===== src/rtl/pulse_to_level_array_if.sv =====
// Event-capture bus: pulse/enable/clear/ack requests in, sticky levels, encoder and counters out.
// Pure wiring bundle; adds no latency.
// No backpressure: the block accepts an event on every channel in every cycle.
interface pulse_to_level_array_if #(
    parameter int N     = 8,
    parameter int CNT_W = 4
);
    localparam int IDX_W = (N > 1) ? $clog2(N) : 1;

    logic [N-1:0]       pulse;
    logic [N-1:0]       enable;
    logic [N-1:0]       clear;
    logic               ack;
    logic [N-1:0]       level;
    logic               any_level;
    logic               first_vld;
    logic [IDX_W-1:0]   first_idx;
    logic [N*CNT_W-1:0] hit_cnt;

    // Event source / status consumer side
    modport master (
        output pulse, enable, clear, ack,
        input  level, any_level, first_vld, first_idx, hit_cnt
    );

    // Capture block side
    modport slave (
        input  pulse, enable, clear, ack,
        output level, any_level, first_vld, first_idx, hit_cnt
    );
endinterface


===== src/rtl/pulse_to_level_array.sv =====
// N-channel sticky event capture: masked (optionally edge-qualified) pulses set held levels and saturating counters.
// Latency: event or clear/ack sampled at edge t is visible in cycle t+1; first_idx/first_vld are combinational from level.
// No backpressure; set wins over clear. Optional macro AUTO_CLEAR_EN adds per-channel TIMEOUT-cycle auto-clear timers.
module pulse_to_level_array #(
    parameter int N        = 8,
    parameter int CNT_W    = 4,
    parameter int EDGE_DET = 0,
    parameter int TIMEOUT  = 16
) (
    input  logic                  clk,
    input  logic                  reset_n,
    pulse_to_level_array_if.slave bus
);
    localparam int              IDX_W   = (N > 1) ? $clog2(N) : 1;
    localparam logic [CNT_W-1:0] CNT_MAX = {CNT_W{1'b1}};

    generate
        if (N < 1 || N > 32 || CNT_W < 1 || CNT_W > 16 || TIMEOUT < 1 || TIMEOUT > 65535) begin : g_bad_param
            $error("pulse_to_level_array: parameter out of legal range");
        end
    endgenerate

    logic [N-1:0]             level_q;
    logic [N-1:0]             level_d;
    logic [N-1:0][CNT_W-1:0]  cnt_q;
    logic [N-1:0][CNT_W-1:0]  cnt_d;
    logic [N-1:0]             ev;
    logic [N-1:0]             ack_sel;
    logic [N-1:0]             clr;
    logic [N-1:0]             expire;
    logic [IDX_W-1:0]         first_idx;

    generate
        if (EDGE_DET != 0) begin : g_edge
            logic [N-1:0] pulse_q;

            // Edge history follows the raw pulse regardless of enable, so a
            // pulse already high when enable rises is not treated as new.
            always_ff @(posedge clk or negedge reset_n) begin
                if (!reset_n) begin
                    pulse_q <= '0;
                end else begin
                    pulse_q <= bus.pulse;
                end
            end

            assign ev = bus.enable & bus.pulse & ~pulse_q;
        end else begin : g_level
            assign ev = bus.enable & bus.pulse;
        end
    endgenerate

    // Lowest set bit of level: x & (-x) isolates it; zero when nothing is pending,
    // which makes an ack with first_vld=0 a no-op without extra gating.
    assign ack_sel = {N{bus.ack}} & level_q & (~level_q + N'(1));
    assign clr     = bus.clear | ack_sel;

    // Priority encoder: lowest pending channel index, 0 when none pending
    always_comb begin
        first_idx = '0;
        for (int i = N - 1; i >= 0; i--) begin
            if (level_q[i]) begin
                first_idx = IDX_W'(i);
            end
        end
    end

`ifdef AUTO_CLEAR_EN
    localparam logic [15:0] TMR_LOAD = 16'(TIMEOUT);

    logic [N-1:0][15:0] tmr_q;
    logic [N-1:0][15:0] tmr_d;

    // Timer reloads on every event, counts down while the level is held,
    // and flags expiry on the 1->0 step so the level drops TIMEOUT cycles after the last event.
    always_comb begin
        tmr_d  = tmr_q;
        expire = '0;
        for (int i = 0; i < N; i++) begin
            expire[i] = level_q[i] & ~ev[i] & (tmr_q[i] == 16'd1);
            if (ev[i]) begin
                tmr_d[i] = TMR_LOAD;
            end else if (clr[i]) begin
                tmr_d[i] = '0;
            end else if (level_q[i] && tmr_q[i] != '0) begin
                tmr_d[i] = tmr_q[i] - 16'd1;
            end
        end
    end

    // Timer state
    always_ff @(posedge clk or negedge reset_n) begin
        if (!reset_n) begin
            tmr_q <= '0;
        end else begin
            tmr_q <= tmr_d;
        end
    end
`else
    assign expire = '0;
`endif

    // Per-channel next state: event sets and counts (wins over clear), clear/expiry zeroes, else hold
    always_comb begin
        level_d = level_q;
        cnt_d   = cnt_q;
        for (int i = 0; i < N; i++) begin
            if (ev[i]) begin
                level_d[i] = 1'b1;
                cnt_d[i]   = (cnt_q[i] == CNT_MAX) ? CNT_MAX : cnt_q[i] + CNT_W'(1);
            end else if (clr[i] || expire[i]) begin
                level_d[i] = 1'b0;
                cnt_d[i]   = '0;
            end
        end
    end

    // Level and counter state
    always_ff @(posedge clk or negedge reset_n) begin
        if (!reset_n) begin
            level_q <= '0;
            cnt_q   <= '0;
        end else begin
            level_q <= level_d;
            cnt_q   <= cnt_d;
        end
    end

    assign bus.level     = level_q;
    assign bus.any_level = |level_q;
    assign bus.first_vld = |level_q;
    assign bus.first_idx = first_idx;
    assign bus.hit_cnt   = cnt_q;

endmodule


===== src/flat_wrapper.sv =====
// flat-port wrapper written by rule: the top's interface ports become plain ports
module pulse_to_level_array_flat 
#(
    parameter int N        = 8,
    parameter int CNT_W    = 4,
    parameter int EDGE_DET = 0,
    parameter int TIMEOUT  = 16
)
  (clk, reset_n, bus_pulse, bus_enable, bus_clear, bus_ack, bus_level, bus_any_level, bus_first_vld, bus_first_idx, bus_hit_cnt);
  pulse_to_level_array_if #(.N(N), .CNT_W(CNT_W)) bus_i ();
  input  logic clk;
  input  logic reset_n;
  input wire logic [$bits(bus_i.pulse)-1:0] bus_pulse;
  input wire logic [$bits(bus_i.enable)-1:0] bus_enable;
  input wire logic [$bits(bus_i.clear)-1:0] bus_clear;
  input wire logic [$bits(bus_i.ack)-1:0] bus_ack;
  output wire logic [$bits(bus_i.level)-1:0] bus_level;
  output wire logic [$bits(bus_i.any_level)-1:0] bus_any_level;
  output wire logic [$bits(bus_i.first_vld)-1:0] bus_first_vld;
  output wire logic [$bits(bus_i.first_idx)-1:0] bus_first_idx;
  output wire logic [$bits(bus_i.hit_cnt)-1:0] bus_hit_cnt;
  assign bus_i.pulse = bus_pulse;
  assign bus_i.enable = bus_enable;
  assign bus_i.clear = bus_clear;
  assign bus_i.ack = bus_ack;
  assign bus_level = bus_i.level;
  assign bus_any_level = bus_i.any_level;
  assign bus_first_vld = bus_i.first_vld;
  assign bus_first_idx = bus_i.first_idx;
  assign bus_hit_cnt = bus_i.hit_cnt;
  pulse_to_level_array #(.N(N), .CNT_W(CNT_W), .EDGE_DET(EDGE_DET), .TIMEOUT(TIMEOUT)) u_core (.clk(clk), .reset_n(reset_n), .bus(bus_i));
endmodule

===== config.mk =====
export PLATFORM = ihp-sg13g2
export DESIGN_NAME = pulse_to_level_array_flat
export DESIGN_NICKNAME = d
export VERILOG_FILES = /design/src/rtl/pulse_to_level_array_if.sv /design/src/rtl/pulse_to_level_array.sv /design/src/flat_wrapper.sv
export SDC_FILE = /design/constraint.sdc
export NUM_CORES = 1
export LEC_CHECK = 0
export ABC_CLOCK_PERIOD_IN_PS = 800
export BUFFER_PORTS_ARGS = -buffer_cell sg13g2_buf_2
export CAP_MARGIN = 25
export CORE_MARGIN = 20
export CORE_UTILIZATION = 47
export DETAILED_ROUTE_END_ITERATION = 7
export PLACE_DENSITY = 0.81
export SYNTH_ARGS = -nofsm -noshare
export SYNTH_HDL_FRONTEND = slang
export SYNTH_SLANG_ARGS = --single-unit

===== constraint.sdc =====
create_clock -name clk -period 0.8 [get_ports clk]
set_input_delay 0.12 -clock clk [delete_from_list [all_inputs] [get_ports clk]]
set_output_delay 0.12 -clock clk [all_outputs]
set_load 0.03 [all_outputs]

==> metrics.txt, run 1 <==
outcome complete, but fails checks; failing checks setup timing; antenna diode count 0; Reg power frac 0.590; Achievable Freq 0.916 GHz; Worst setup SP type flip-flop; DRT Pass-1 Iters 5; Post-Syn Nets between 200 and 300; Tap Count 0; post-synth cell types 28; final worst path period share 1.36; CP endpoint kind output pin; VDD IR-drop max 8.43 mV; core area 7380 um^2; combinational power share 0.212; first-pass GRT wire length 14,300 um; Setup Skew slightly above 9 ps; GRT overflow 0; Finish-stage setup viols 46; initial drt markers 191; synth warn 1; IO Pins 72; switch share 0.215; # H-tree levels 3; pwr/cell area around 840 nW/um^2; critical path launch point u_core.bus.level[5]; fill count around 270; clock transition at the registers of the reported paths 50 ps; # rows 22; starting density of the core 0.509; Synth-to-Final Area Change 56.7%; final max-slew violation count 0; maximum clock path buffer count 2; Seq cells post-synth 40; final hold violations 0; Post-DP HPWL 6910 um; Metal4 wire length just under 900 um; largest net degree at the start of global routing 9; number of global-route vias before repair 2,219; Pint between 3 and 4 mW; share of total power in the clock network 0.198; mapped cell area between 3000 and 4000 um^2; Vias 2,433; RSZ-0062 raised after global routing true; CP arrival approximately 970 ps; Routed Antenna Nets 0; chip height 129 um; CTS tree built; CTS Sinks 40; GPL Wtd Cong 0.548; initial antenna violation count 0; hold path start bus_enable[3]; routed length on Metal2 between 5000 and 6000 um; hold buffers post-CTS 0; Max transition margin 0.924; WS Path Type reg2out; footprint of the multi-input gates 1860 um^2; Least-Margin Pin Slew 190 ps; Metal3 WL 4390 um; # port buffers 71; die width roughly 130 um; minimum clock period 1090 ps; NetSw 1.07 mW; Post-synth top flop dfrbpq_1; RR Startpoint u_core.bus.level[0]; DRC violations left 0; Core Util, Final 0.798; All-Layer GR Usage 0.0787; Critical Path RT 680 ps; detailed-route wire length per cell 27.4 um; total CTS buffers 9; Post-Layout Cell Count 388; max-fanout violation count 0; post-synthesis cell count 235; worst slack at placement -94.1 ps; Reg area 1980 um^2; Die Footprint 16,700 um^2; Lkg Pwr around 150 nW; synthesized area per cell 16.0 um^2; drt total wl 10,600 um; worst skew pair latency 230 ps; final net count 410; max_cap viols 0; worst setup margin -292 ps; worst hold-check path type in2reg; vias per cell 6.27; register area share after synthesis 0.522; share of cells above drive strength 1 0.423; crit-path max FO 4; CTS Root Buffer Type buf_4; placed insts 345
-- critical path, stage by stage (launching register included) --
cell,delay [ps]
dfrbpq_2,220
buf_8,90
nor4_2,180
buf_1,120
nor2b_2,40
buf_8,80
-- layout by cell type, fill, tap and decap left out, types with 9 or more instances in the layout --
cell and count:
and2_1 9, buf_1 39, a21oi_1 10, o21ai_1 18, dfrbpq_2 9, nand3_1 23
nor2_1 11, a21oi_2 16, buf_4 19, dfrbpq_1 31, inv_1 15, buf_8 18
nand2_1 20, buf_2 73
-- cell families after synthesis --
logic type | after synthesis | synth area share
and+or+nand+nor | 114 | 0.279
AOI/OAI and AO/OA | 61 | 0.163
DFF | 40 | 0.522
buffers and inverters | 19 | 0.0314
muxes | 1 | 0.00483
-- routing by layer --
layer | GRT usage | vias to the layer above | part of all wire
Metal5 | 0 | - | 0.00019
Metal4 | 0.00570 | 4 | 0.083
Metal3 | 0.120 | 128 | 0.41
Metal2 | 0.199 | 1124 | 0.50
Metal1 | - | 1177 | -
-- per-stage QoR --
step	TNS (ps)	hold slack [ps]	power, mW	instance area (um^2)
floorplan	-418	217	3.28	3790
global placement	-469	313	3.59	4750
detailed placement	-1220	316	3.61	4750
CTS	-4980	70.5	4.71	5340
global route	-9810	68.5	5.13	5890
finish	-7470	84.2	4.97	5890
-- cell usage after synthesis, types with 2 or more instances --
cell	n	share of area
dfrbpq_1	40	0.52
a21oi_1	26	0.063
nand3_1	23	0.056
nand2_1	22	0.042
o21ai_1	18	0.043
inv_1	16	0.023
nor2_1	15	0.029
nor3_1	10	0.024
and2_1	9	0.022
a21o_1	8	0.027
nand4_1	8	0.023
nor2b_1	6	0.014
a22oi_1	5	0.014
nand2b_1	5	0.012
a221oi_1	3	0.012
and3_1	3	0.010
and4_1	3	0.012
nor2_2	2	0.0058
nor4_1	2	0.0058
nor4_2	2	0.012
or2_1	2	0.0048
-- state kept, by name (all words and copies together), names as in the netlist --
signal,count
u_core.bus.hit_cnt,32
u_core.bus.level,8
-- power groups by stage --
stage	sequential (mW)	clock, mW	combinational [mW]
3_5_place_dp	2.96	0	0.653
6_report	2.94	0.983	1.05
5_1_grt	2.94	1.07	1.11
4_1_cts	2.92	0.987	0.801
3_3_place_gp	2.95	0	0.637
2_1_floorplan	3.08	0	0.205
-- repair_timing --
item                                    in CTS  in global routing
pin swaps                                   28                 21
endpoints found under the setup margin      39                 57
gates resized for setup                     43                 66
cloned                                       0                  0
setup buffers                               19                 15
endpoints found under the hold margin        0                  0
-- final cells by class --
| cell class | count | share of cell area |
|---|---|---|
| Inverter | 16 | 0.0157 |
| Clock buffer | 16 | 0.0308 |
| Sequential cell | 40 | 0.335 |
| Timing Repair Buffer | 140 | 0.303 |
| Multi-Input combinational cell | 176 | 0.315 |
-- final timing paths --
| kind | endpoint | slack (ps) | cells after the start |
|---|---|---|---|
| max | bus_first_idx[2] | -290 | 5 |
| min | u_core.bus.level[3] | 80 | 3 |
| max reg2reg | u_core.bus.level[2] | -280 | 9 |
| min reg2reg | u_core.bus.hit_cnt[19] | 340 | 2 |
| max in group asynchronous | u_core.bus.level[2] | 430 | 3 |
| min in group asynchronous | u_core.bus.hit_cnt[14] | 160 | 2 |
No activity file was read; power rests on OpenSTA's default activity.
==> inputs of run 2 (changes only) <==
==> constraint.sdc (replaced) <==
create_clock -name clk -period 0.8 [get_ports clk]
set_input_delay 0.12 -clock clk [delete_from_list [all_inputs] [get_ports clk]]
set_output_delay 0.12 -clock clk [all_outputs]
set_load 0.02 [all_outputs]
==> run 2 against run 1 <==
Net effect:
- the flow still finishes with violations (setup timing)
- non-clock buffer count is 1 lower
- via count is 2.1% lower
- maximum frequency is 1.1% higher
- global-route usage is 0.42 points lower
- worst hold slack better by 30 ps
- sequential power hardly changed
- first-iteration DRC count is 27% lower
- core utilization is 3.2 points lower
- sequential share of layout area is 1.4 points higher
- power is 3.4% lower
- worst setup slack better by 12 ps
- cell count is 0.52% lower
- critical endpoint is now bus_first_idx[1]
- largest cell class unchanged
- largest power group unchanged
- highest routed layer unchanged
==> metrics.txt, run 2 (same netlist as run 1, synthesis figures left out) <==
outcome complete, but fails checks (unchanged); failing checks setup timing (unchanged); drt total wl 10,300 um (was 10,600 um); Metal4 Track Usage GR 0 (was 0.00570); Metal4 wire length 403 um (was 877 um); Metal3 WL 4130 um (was 4390 um); Tap Count 0 (unchanged); GR Util Metal2 0.196 (was 0.199); first-pass GRT wire length 13,800 um (was 14,300 um); Post-DP HPWL 6720 um (was 6910 um); hold buffers post-CTS 0 (unchanged); hold slack final 114 ps (was 84.2 ps); RR Startpoint u_core.bus.level[0] (unchanged); Finish-stage setup viols 47 (was 46); hold worst-path end u_core.bus.level[3] (unchanged); Achievable Freq 0.926 GHz (was 0.916 GHz); minimum clock period 1080 ps (was 1090 ps); final hold violations 0 (unchanged); core area 7380 um^2 (unchanged); FF-to-FF setup slack -240 ps (was -280 ps); CTS Root Buffer Type buf_4 (unchanged); worst setup margin -279 ps (was -292 ps); routed length on Metal2 5780 um (was 5350 um); max-fanout violation count 0 (unchanged); Metal3 usage 0.112 (was 0.120); Least-Margin Pin Slew 199 ps (was 190 ps); detailed-route wire length per cell 26.8 um (was 27.4 um); vias per cell 6.17 (was 6.27); worst hold-check path type in2reg (unchanged); DRC violations left 0 (unchanged); Most Crowded Layer GR Metal2 (unchanged); # rows 22 (unchanged); maximum clock path buffer count 2 (unchanged); CTS Sinks 40 (unchanged); final net count 409 (was 410); design area 5650 um^2 (was 5890 um^2); number of global-route vias before repair 2,168 (was 2,219); hold path start bus_enable[3] (unchanged); Worst setup SP type flip-flop (unchanged); GPL Wtd Cong 0.550 (was 0.548); Synth-to-Final Area Change 50.5% (was 56.7%); Die Footprint 16,700 um^2 (unchanged); Critical Path RT 680 ps (about the same); All-Layer GR Usage 0.0745 (was 0.0787); # H-tree levels 3 (unchanged); max reg flops 32 (unchanged); RSZ-0062 raised after global routing true (unchanged); initial antenna violation count 0 (unchanged); Vias 2,382 (was 2,433); Pwr Total 4.81 mW (was 4.97 mW); share of cells above drive strength 1 0.386 (was 0.423); final max-slew violation count 0 (unchanged); total CTS buffers 9 (unchanged); clock transition at the registers of the reported paths 40 ps (was 50 ps); IO Pins 72 (unchanged); fill count 302 (was 272); CTS tree built (unchanged); chip height 129 um (unchanged); CP arrival 960 ps (was 970 ps); Max transition margin 0.921 (was 0.924); Setup Skew 6.91 ps (was 9.30 ps); highest-count cells in the layout ignoring fill and taps buf_2, buf_1, dfrbpq_1, nand3_1, nand2_1 (unchanged); setup TNS -7500 ps (was -7470 ps); final worst path period share 1.35 (was 1.36); pwr/cell area 850 nW/um^2 (was 844 nW/um^2); worst skew pair latency 220 ps (was 230 ps); Cell Area, Placed 4770 um^2 (was 4750 um^2); # port buffers 71 (unchanged); DRT Pass-1 Iters 5 (unchanged); max_cap viols 0 (unchanged); largest net degree at the start of global routing 9 (unchanged); starting density of the core 0.509 (unchanged); commonest non-fill, non-tap cell in the layout buf_2 (unchanged); WS Path Type reg2out (unchanged); Routed Antenna Nets 0 (unchanged); worst hold stages 3 (unchanged); CP endpoint kind output pin (unchanged); GRT overflow 0 (unchanged); worst-case reg-to-reg path depth 7 (was 9); Core Util, Final 0.766 (was 0.798); Lkg Pwr 159 nW (was 153 nW); Reg2Reg Capture Point u_core.bus.hit_cnt[22] (was u_core.bus.level[2]); initial drt markers 139 (was 191); die width 129 um (unchanged); VDD IR-drop max 10.9 mV (was 8.43 mV); crit-path max FO 3 (was 4); antenna diode count 0 (unchanged)
run 2: cell type report:
class	count	area, um^2	area share
Inverter	16	94.3	0.0167
Sequential cell	40	1970	0.349
Multi-Input combinational cell	176	1820	0.322
Clock buffer	15	174	0.0308
Timing Repair Buffer	139	1590	0.281
run 2: power breakdown:
group / total (mW) / switching [mW] / internal [mW]
Sequential: 2.93 / 0.0812 / 2.85
Combinational: 0.920 / 0.452 / 0.468
Clock: 0.957 / 0.460 / 0.497
Total: 4.81 / 0.993 / 3.81
run 2: worst max-delay path by stage:
stage          cells past startpoint                      to           startpoint  slack [ps]
2_1_floorplan                      4  u_core.bus.hit_cnt[25]  u_core.bus.level[3]         -40
3_3_place_gp                       4  u_core.bus.hit_cnt[29]  u_core.bus.level[1]         -30
3_5_place_dp                       4  u_core.bus.hit_cnt[29]  u_core.bus.level[1]         -70
4_1_cts                            4        bus_first_idx[2]  u_core.bus.level[0]        -260
5_1_grt                            4           bus_first_vld  u_core.bus.level[6]        -320
6_report                           6        bus_first_idx[1]  u_core.bus.level[0]        -280
run 2: metal layers:
layer	up-vias	part of all wire
Metal1	1171	-
Metal2	1120	0.56
Metal3	89	0.40
Metal4	2	0.039
Metal5	-	0.0012
run 2: per-stage QoR:
step / setup WS, ps / cells
finish: -279 / 386
floorplan: -36.7 / 235
global route: -322 / 386
global placement: -26.4 / 344
detailed placement: -72.0 / 344
CTS: -257 / 375
run 2: what timing repair did:
action                     4_1_cts  5_1_grt
setup endpoints to repair       35       51
hold endpoints to repair         0        0
setup buffers                   17       16
gates resized for setup         35       35
pin swaps                       29       23
run 2: worst max-delay path, cell delays in order (launching register included):
cell      delay, ps
dfrbpq_2        200
buf_4            80
buf_8            70
or2_1           120
buf_2            90
a21oi_2          80
buf_8            90
==> inputs of run 3 (changes only) <==
--- a/config.mk
+++ b/config.mk
@@ -8,10 +8,14 @@
 export ABC_CLOCK_PERIOD_IN_PS = 800
 export BUFFER_PORTS_ARGS = -buffer_cell sg13g2_buf_2
 export CAP_MARGIN = 25
+export CELL_PAD_IN_SITES_DETAIL_PLACEMENT = 0
+export CELL_PAD_IN_SITES_GLOBAL_PLACEMENT = 2
 export CORE_MARGIN = 20
-export CORE_UTILIZATION = 47
+export CORE_UTILIZATION = 29
+export CTS_BUF_LIST = sg13g2_buf_4 sg13g2_buf_8 sg13g2_buf_16
 export DETAILED_ROUTE_END_ITERATION = 7
-export PLACE_DENSITY = 0.81
+export PLACE_DENSITY = 0.79
+export SETUP_SLACK_MARGIN = 0.1
 export SYNTH_ARGS = -nofsm -noshare
 export SYNTH_HDL_FRONTEND = slang
 export SYNTH_SLANG_ARGS = --single-unit
==> run 3 against run 2 <==
Net effect:
- register-to-register slack better by 30 ps
- combinational power is 29% higher
- the run still ends with setup timing unresolved
- critical path depth is 2 lower
- flip-flop and latch count stayed put
- sequential power hardly changed
- clock power is 6.4% lower
- highest routed layer is now Metal4
==> metrics.txt, run 3 (same netlist as run 1, synthesis figures left out) <==
Lkg Pwr 424 nW (was 159 nW); # H-tree levels 3 (unchanged); Routed Antenna Nets 0 (unchanged); vias per cell 5.50 (was 6.17); Critical Path RT 680 ps (about the same); clock transition at the registers of the reported paths 40 ps (about the same); initial antenna violation count 0 (unchanged); max_cap viols 0 (unchanged); number of global-route vias before repair 2,328 (was 2,168); worst setup margin -256 ps (was -279 ps); initial drt markers 87 (was 139); Worst setup SP type flip-flop (unchanged); GRT overflow 0 (unchanged); DRT Pass-1 Iters 4 (was 5); # port buffers 71 (unchanged); final worst path period share 1.32 (was 1.35); antenna diode count 0 (unchanged); final hold violations 0 (unchanged); Vias 2,272 (was 2,382); commonest non-fill, non-tap cell in the layout buf_1 (was buf_2); pwr/cell area 756 nW/um^2 (was 850 nW/um^2); starting density of the core 0.303 (was 0.509); Metal4 Track Usage GR 0 (unchanged); placed insts 347 (was 344); outcome complete, but fails checks (unchanged); Setup Skew 4.15 ps (was 6.91 ps); highest-count cells in the layout ignoring fill and taps buf_1, buf_2, buf_8, dfrbpq_2, nand3_1 (was buf_2, buf_1, dfrbpq_1, nand3_1, nand2_1); Core Util, Final 0.537 (was 0.766); setup TNS -4100 ps (was -7500 ps); drt total wl 9820 um (was 10,300 um); fill count 708 (was 302); VDD IR-drop max 13.6 mV (was 10.9 mV); die width 154 um (was 129 um); Post-DP HPWL 7080 um (was 6720 um); Cell Area, Placed 4770 um^2 (about the same); chip height 154 um (was 129 um); Achievable Freq 0.947 GHz (was 0.926 GHz); max-fanout violation count 0 (unchanged); worst slack at placement -66.9 ps (was -72.0 ps); Post-Layout Cell Count 413 (was 386); minimum clock period 1060 ps (was 1080 ps); CP arrival 940 ps (was 960 ps); Synth-to-Final Area Change 77.5% (was 50.5%); worst hold-check path type in2reg (unchanged); All-Layer GR Usage 0.0557 (was 0.0745); core area 12,400 um^2 (was 7380 um^2); total CTS buffers 9 (unchanged); CTS Sinks 40 (unchanged); final max-slew violation count 0 (unchanged); Max transition margin 0.917 (was 0.921); failing checks setup timing (unchanged); DRC violations left 0 (unchanged); maximum clock path buffer count 2 (unchanged); first-pass GRT wire length 15,000 um (was 13,800 um); # rows 29 (was 22); detailed-route wire length per cell 23.8 um (was 26.8 um); WS Path Type reg2out (unchanged); share of cells above drive strength 1 0.458 (was 0.386); GPL Wtd Cong 0.542 (was 0.550); CP endpoint kind output pin (unchanged); max reg flops 32 (unchanged); Finish-stage setup viols 35 (was 47); crit-path max FO 3 (unchanged); final net count 436 (was 409); Least-Margin Pin Slew 208 ps (was 199 ps); IO Pins 72 (unchanged); Most Crowded Layer GR Metal2 (unchanged); CTS Root Buffer Type buf_4 (unchanged); Tap Count 0 (unchanged); Metal3 usage 0.0935 (was 0.112); Die Footprint 23,700 um^2 (was 16,700 um^2); GR Util Metal2 0.134 (was 0.196); largest net degree at the start of global routing 9 (unchanged); RSZ-0062 raised after global routing true (unchanged); design area 6670 um^2 (was 5650 um^2); CTS tree built (unchanged); worst skew pair latency 230 ps (was 220 ps)
[run 3: cell types whose count changed in the layout (fill, tap and decap cells not counted), moves of 3 or more]
cell and delta:
a21oi_1 -4, a21oi_2 +4, buf_1 +13, buf_16 +9, buf_2 -27, buf_4 -3
buf_8 +29, dfrbpq_1 -29, dfrbpq_2 +29, inv_1 +6
[run 3: stage by stage]
step,hold WS [ps],power (mW)
2_1_floorplan,217,3.24
3_3_place_gp,296,3.57
3_5_place_dp,298,3.58
4_1_cts,79.0,4.88
5_1_grt,88.4,5.25
6_report,91.9,5.04
[run 3: final timing paths]
kind | startpoint | depth (start not counted) | end | slack [ps]
worst max-delay path | u_core.bus.level[1] | 4 | bus_first_idx[2] | -260
worst min register to register | u_core.bus.hit_cnt[19] | 2 | u_core.bus.hit_cnt[19] | 320
worst min-delay path | bus_enable[4] | 3 | u_core.bus.level[4] | 90
worst max register to register | u_core.bus.level[2] | 6 | u_core.bus.hit_cnt[22] | -210
min in group asynchronous | reset_n | 1 | u_core.bus.hit_cnt[19] | 130
max in group asynchronous | reset_n | 2 | u_core.bus.level[6] | 390
[run 3: area by class of cell]
cell class / instances / area (um^2) / area share
clock inverter: 6 / 32.7 / 0.00490
timing repair buffer: 166 / 2530 / 0.380
clock buffer: 9 / 131 / 0.0196
multi-input combinational: 176 / 1840 / 0.276
inverter: 16 / 105 / 0.0158
sequential: 40 / 2030 / 0.304
[run 3: critical path, cell delays in order (launching register included)]
cell	delay (ps)
dfrbpq_2	190
nor4_2	180
buf_2	140
nor2b_2	120
buf_8	80
[run 3: metal layers]
layer | vias up | routed length, um
Metal3 | 33 | 4560
Metal2 | 1010 | 5150
Metal4 | 0 | 107
Metal5 | - | 0
Metal1 | 1229 | -
[run 3: what timing repair did]
action	CTS	global route
resized for setup	98	55
pin swaps	19	22
hold buffers	0	0
setup buffers	26	25
endpoints found under the setup margin	78	84
endpoints found under the hold margin	0	0
[run 3: where the power goes]
part / switching, mW / internal, mW
combinational: 0.463 / 0.727
clock: 0.460 / 0.435
sequential: 0.0866 / 2.87
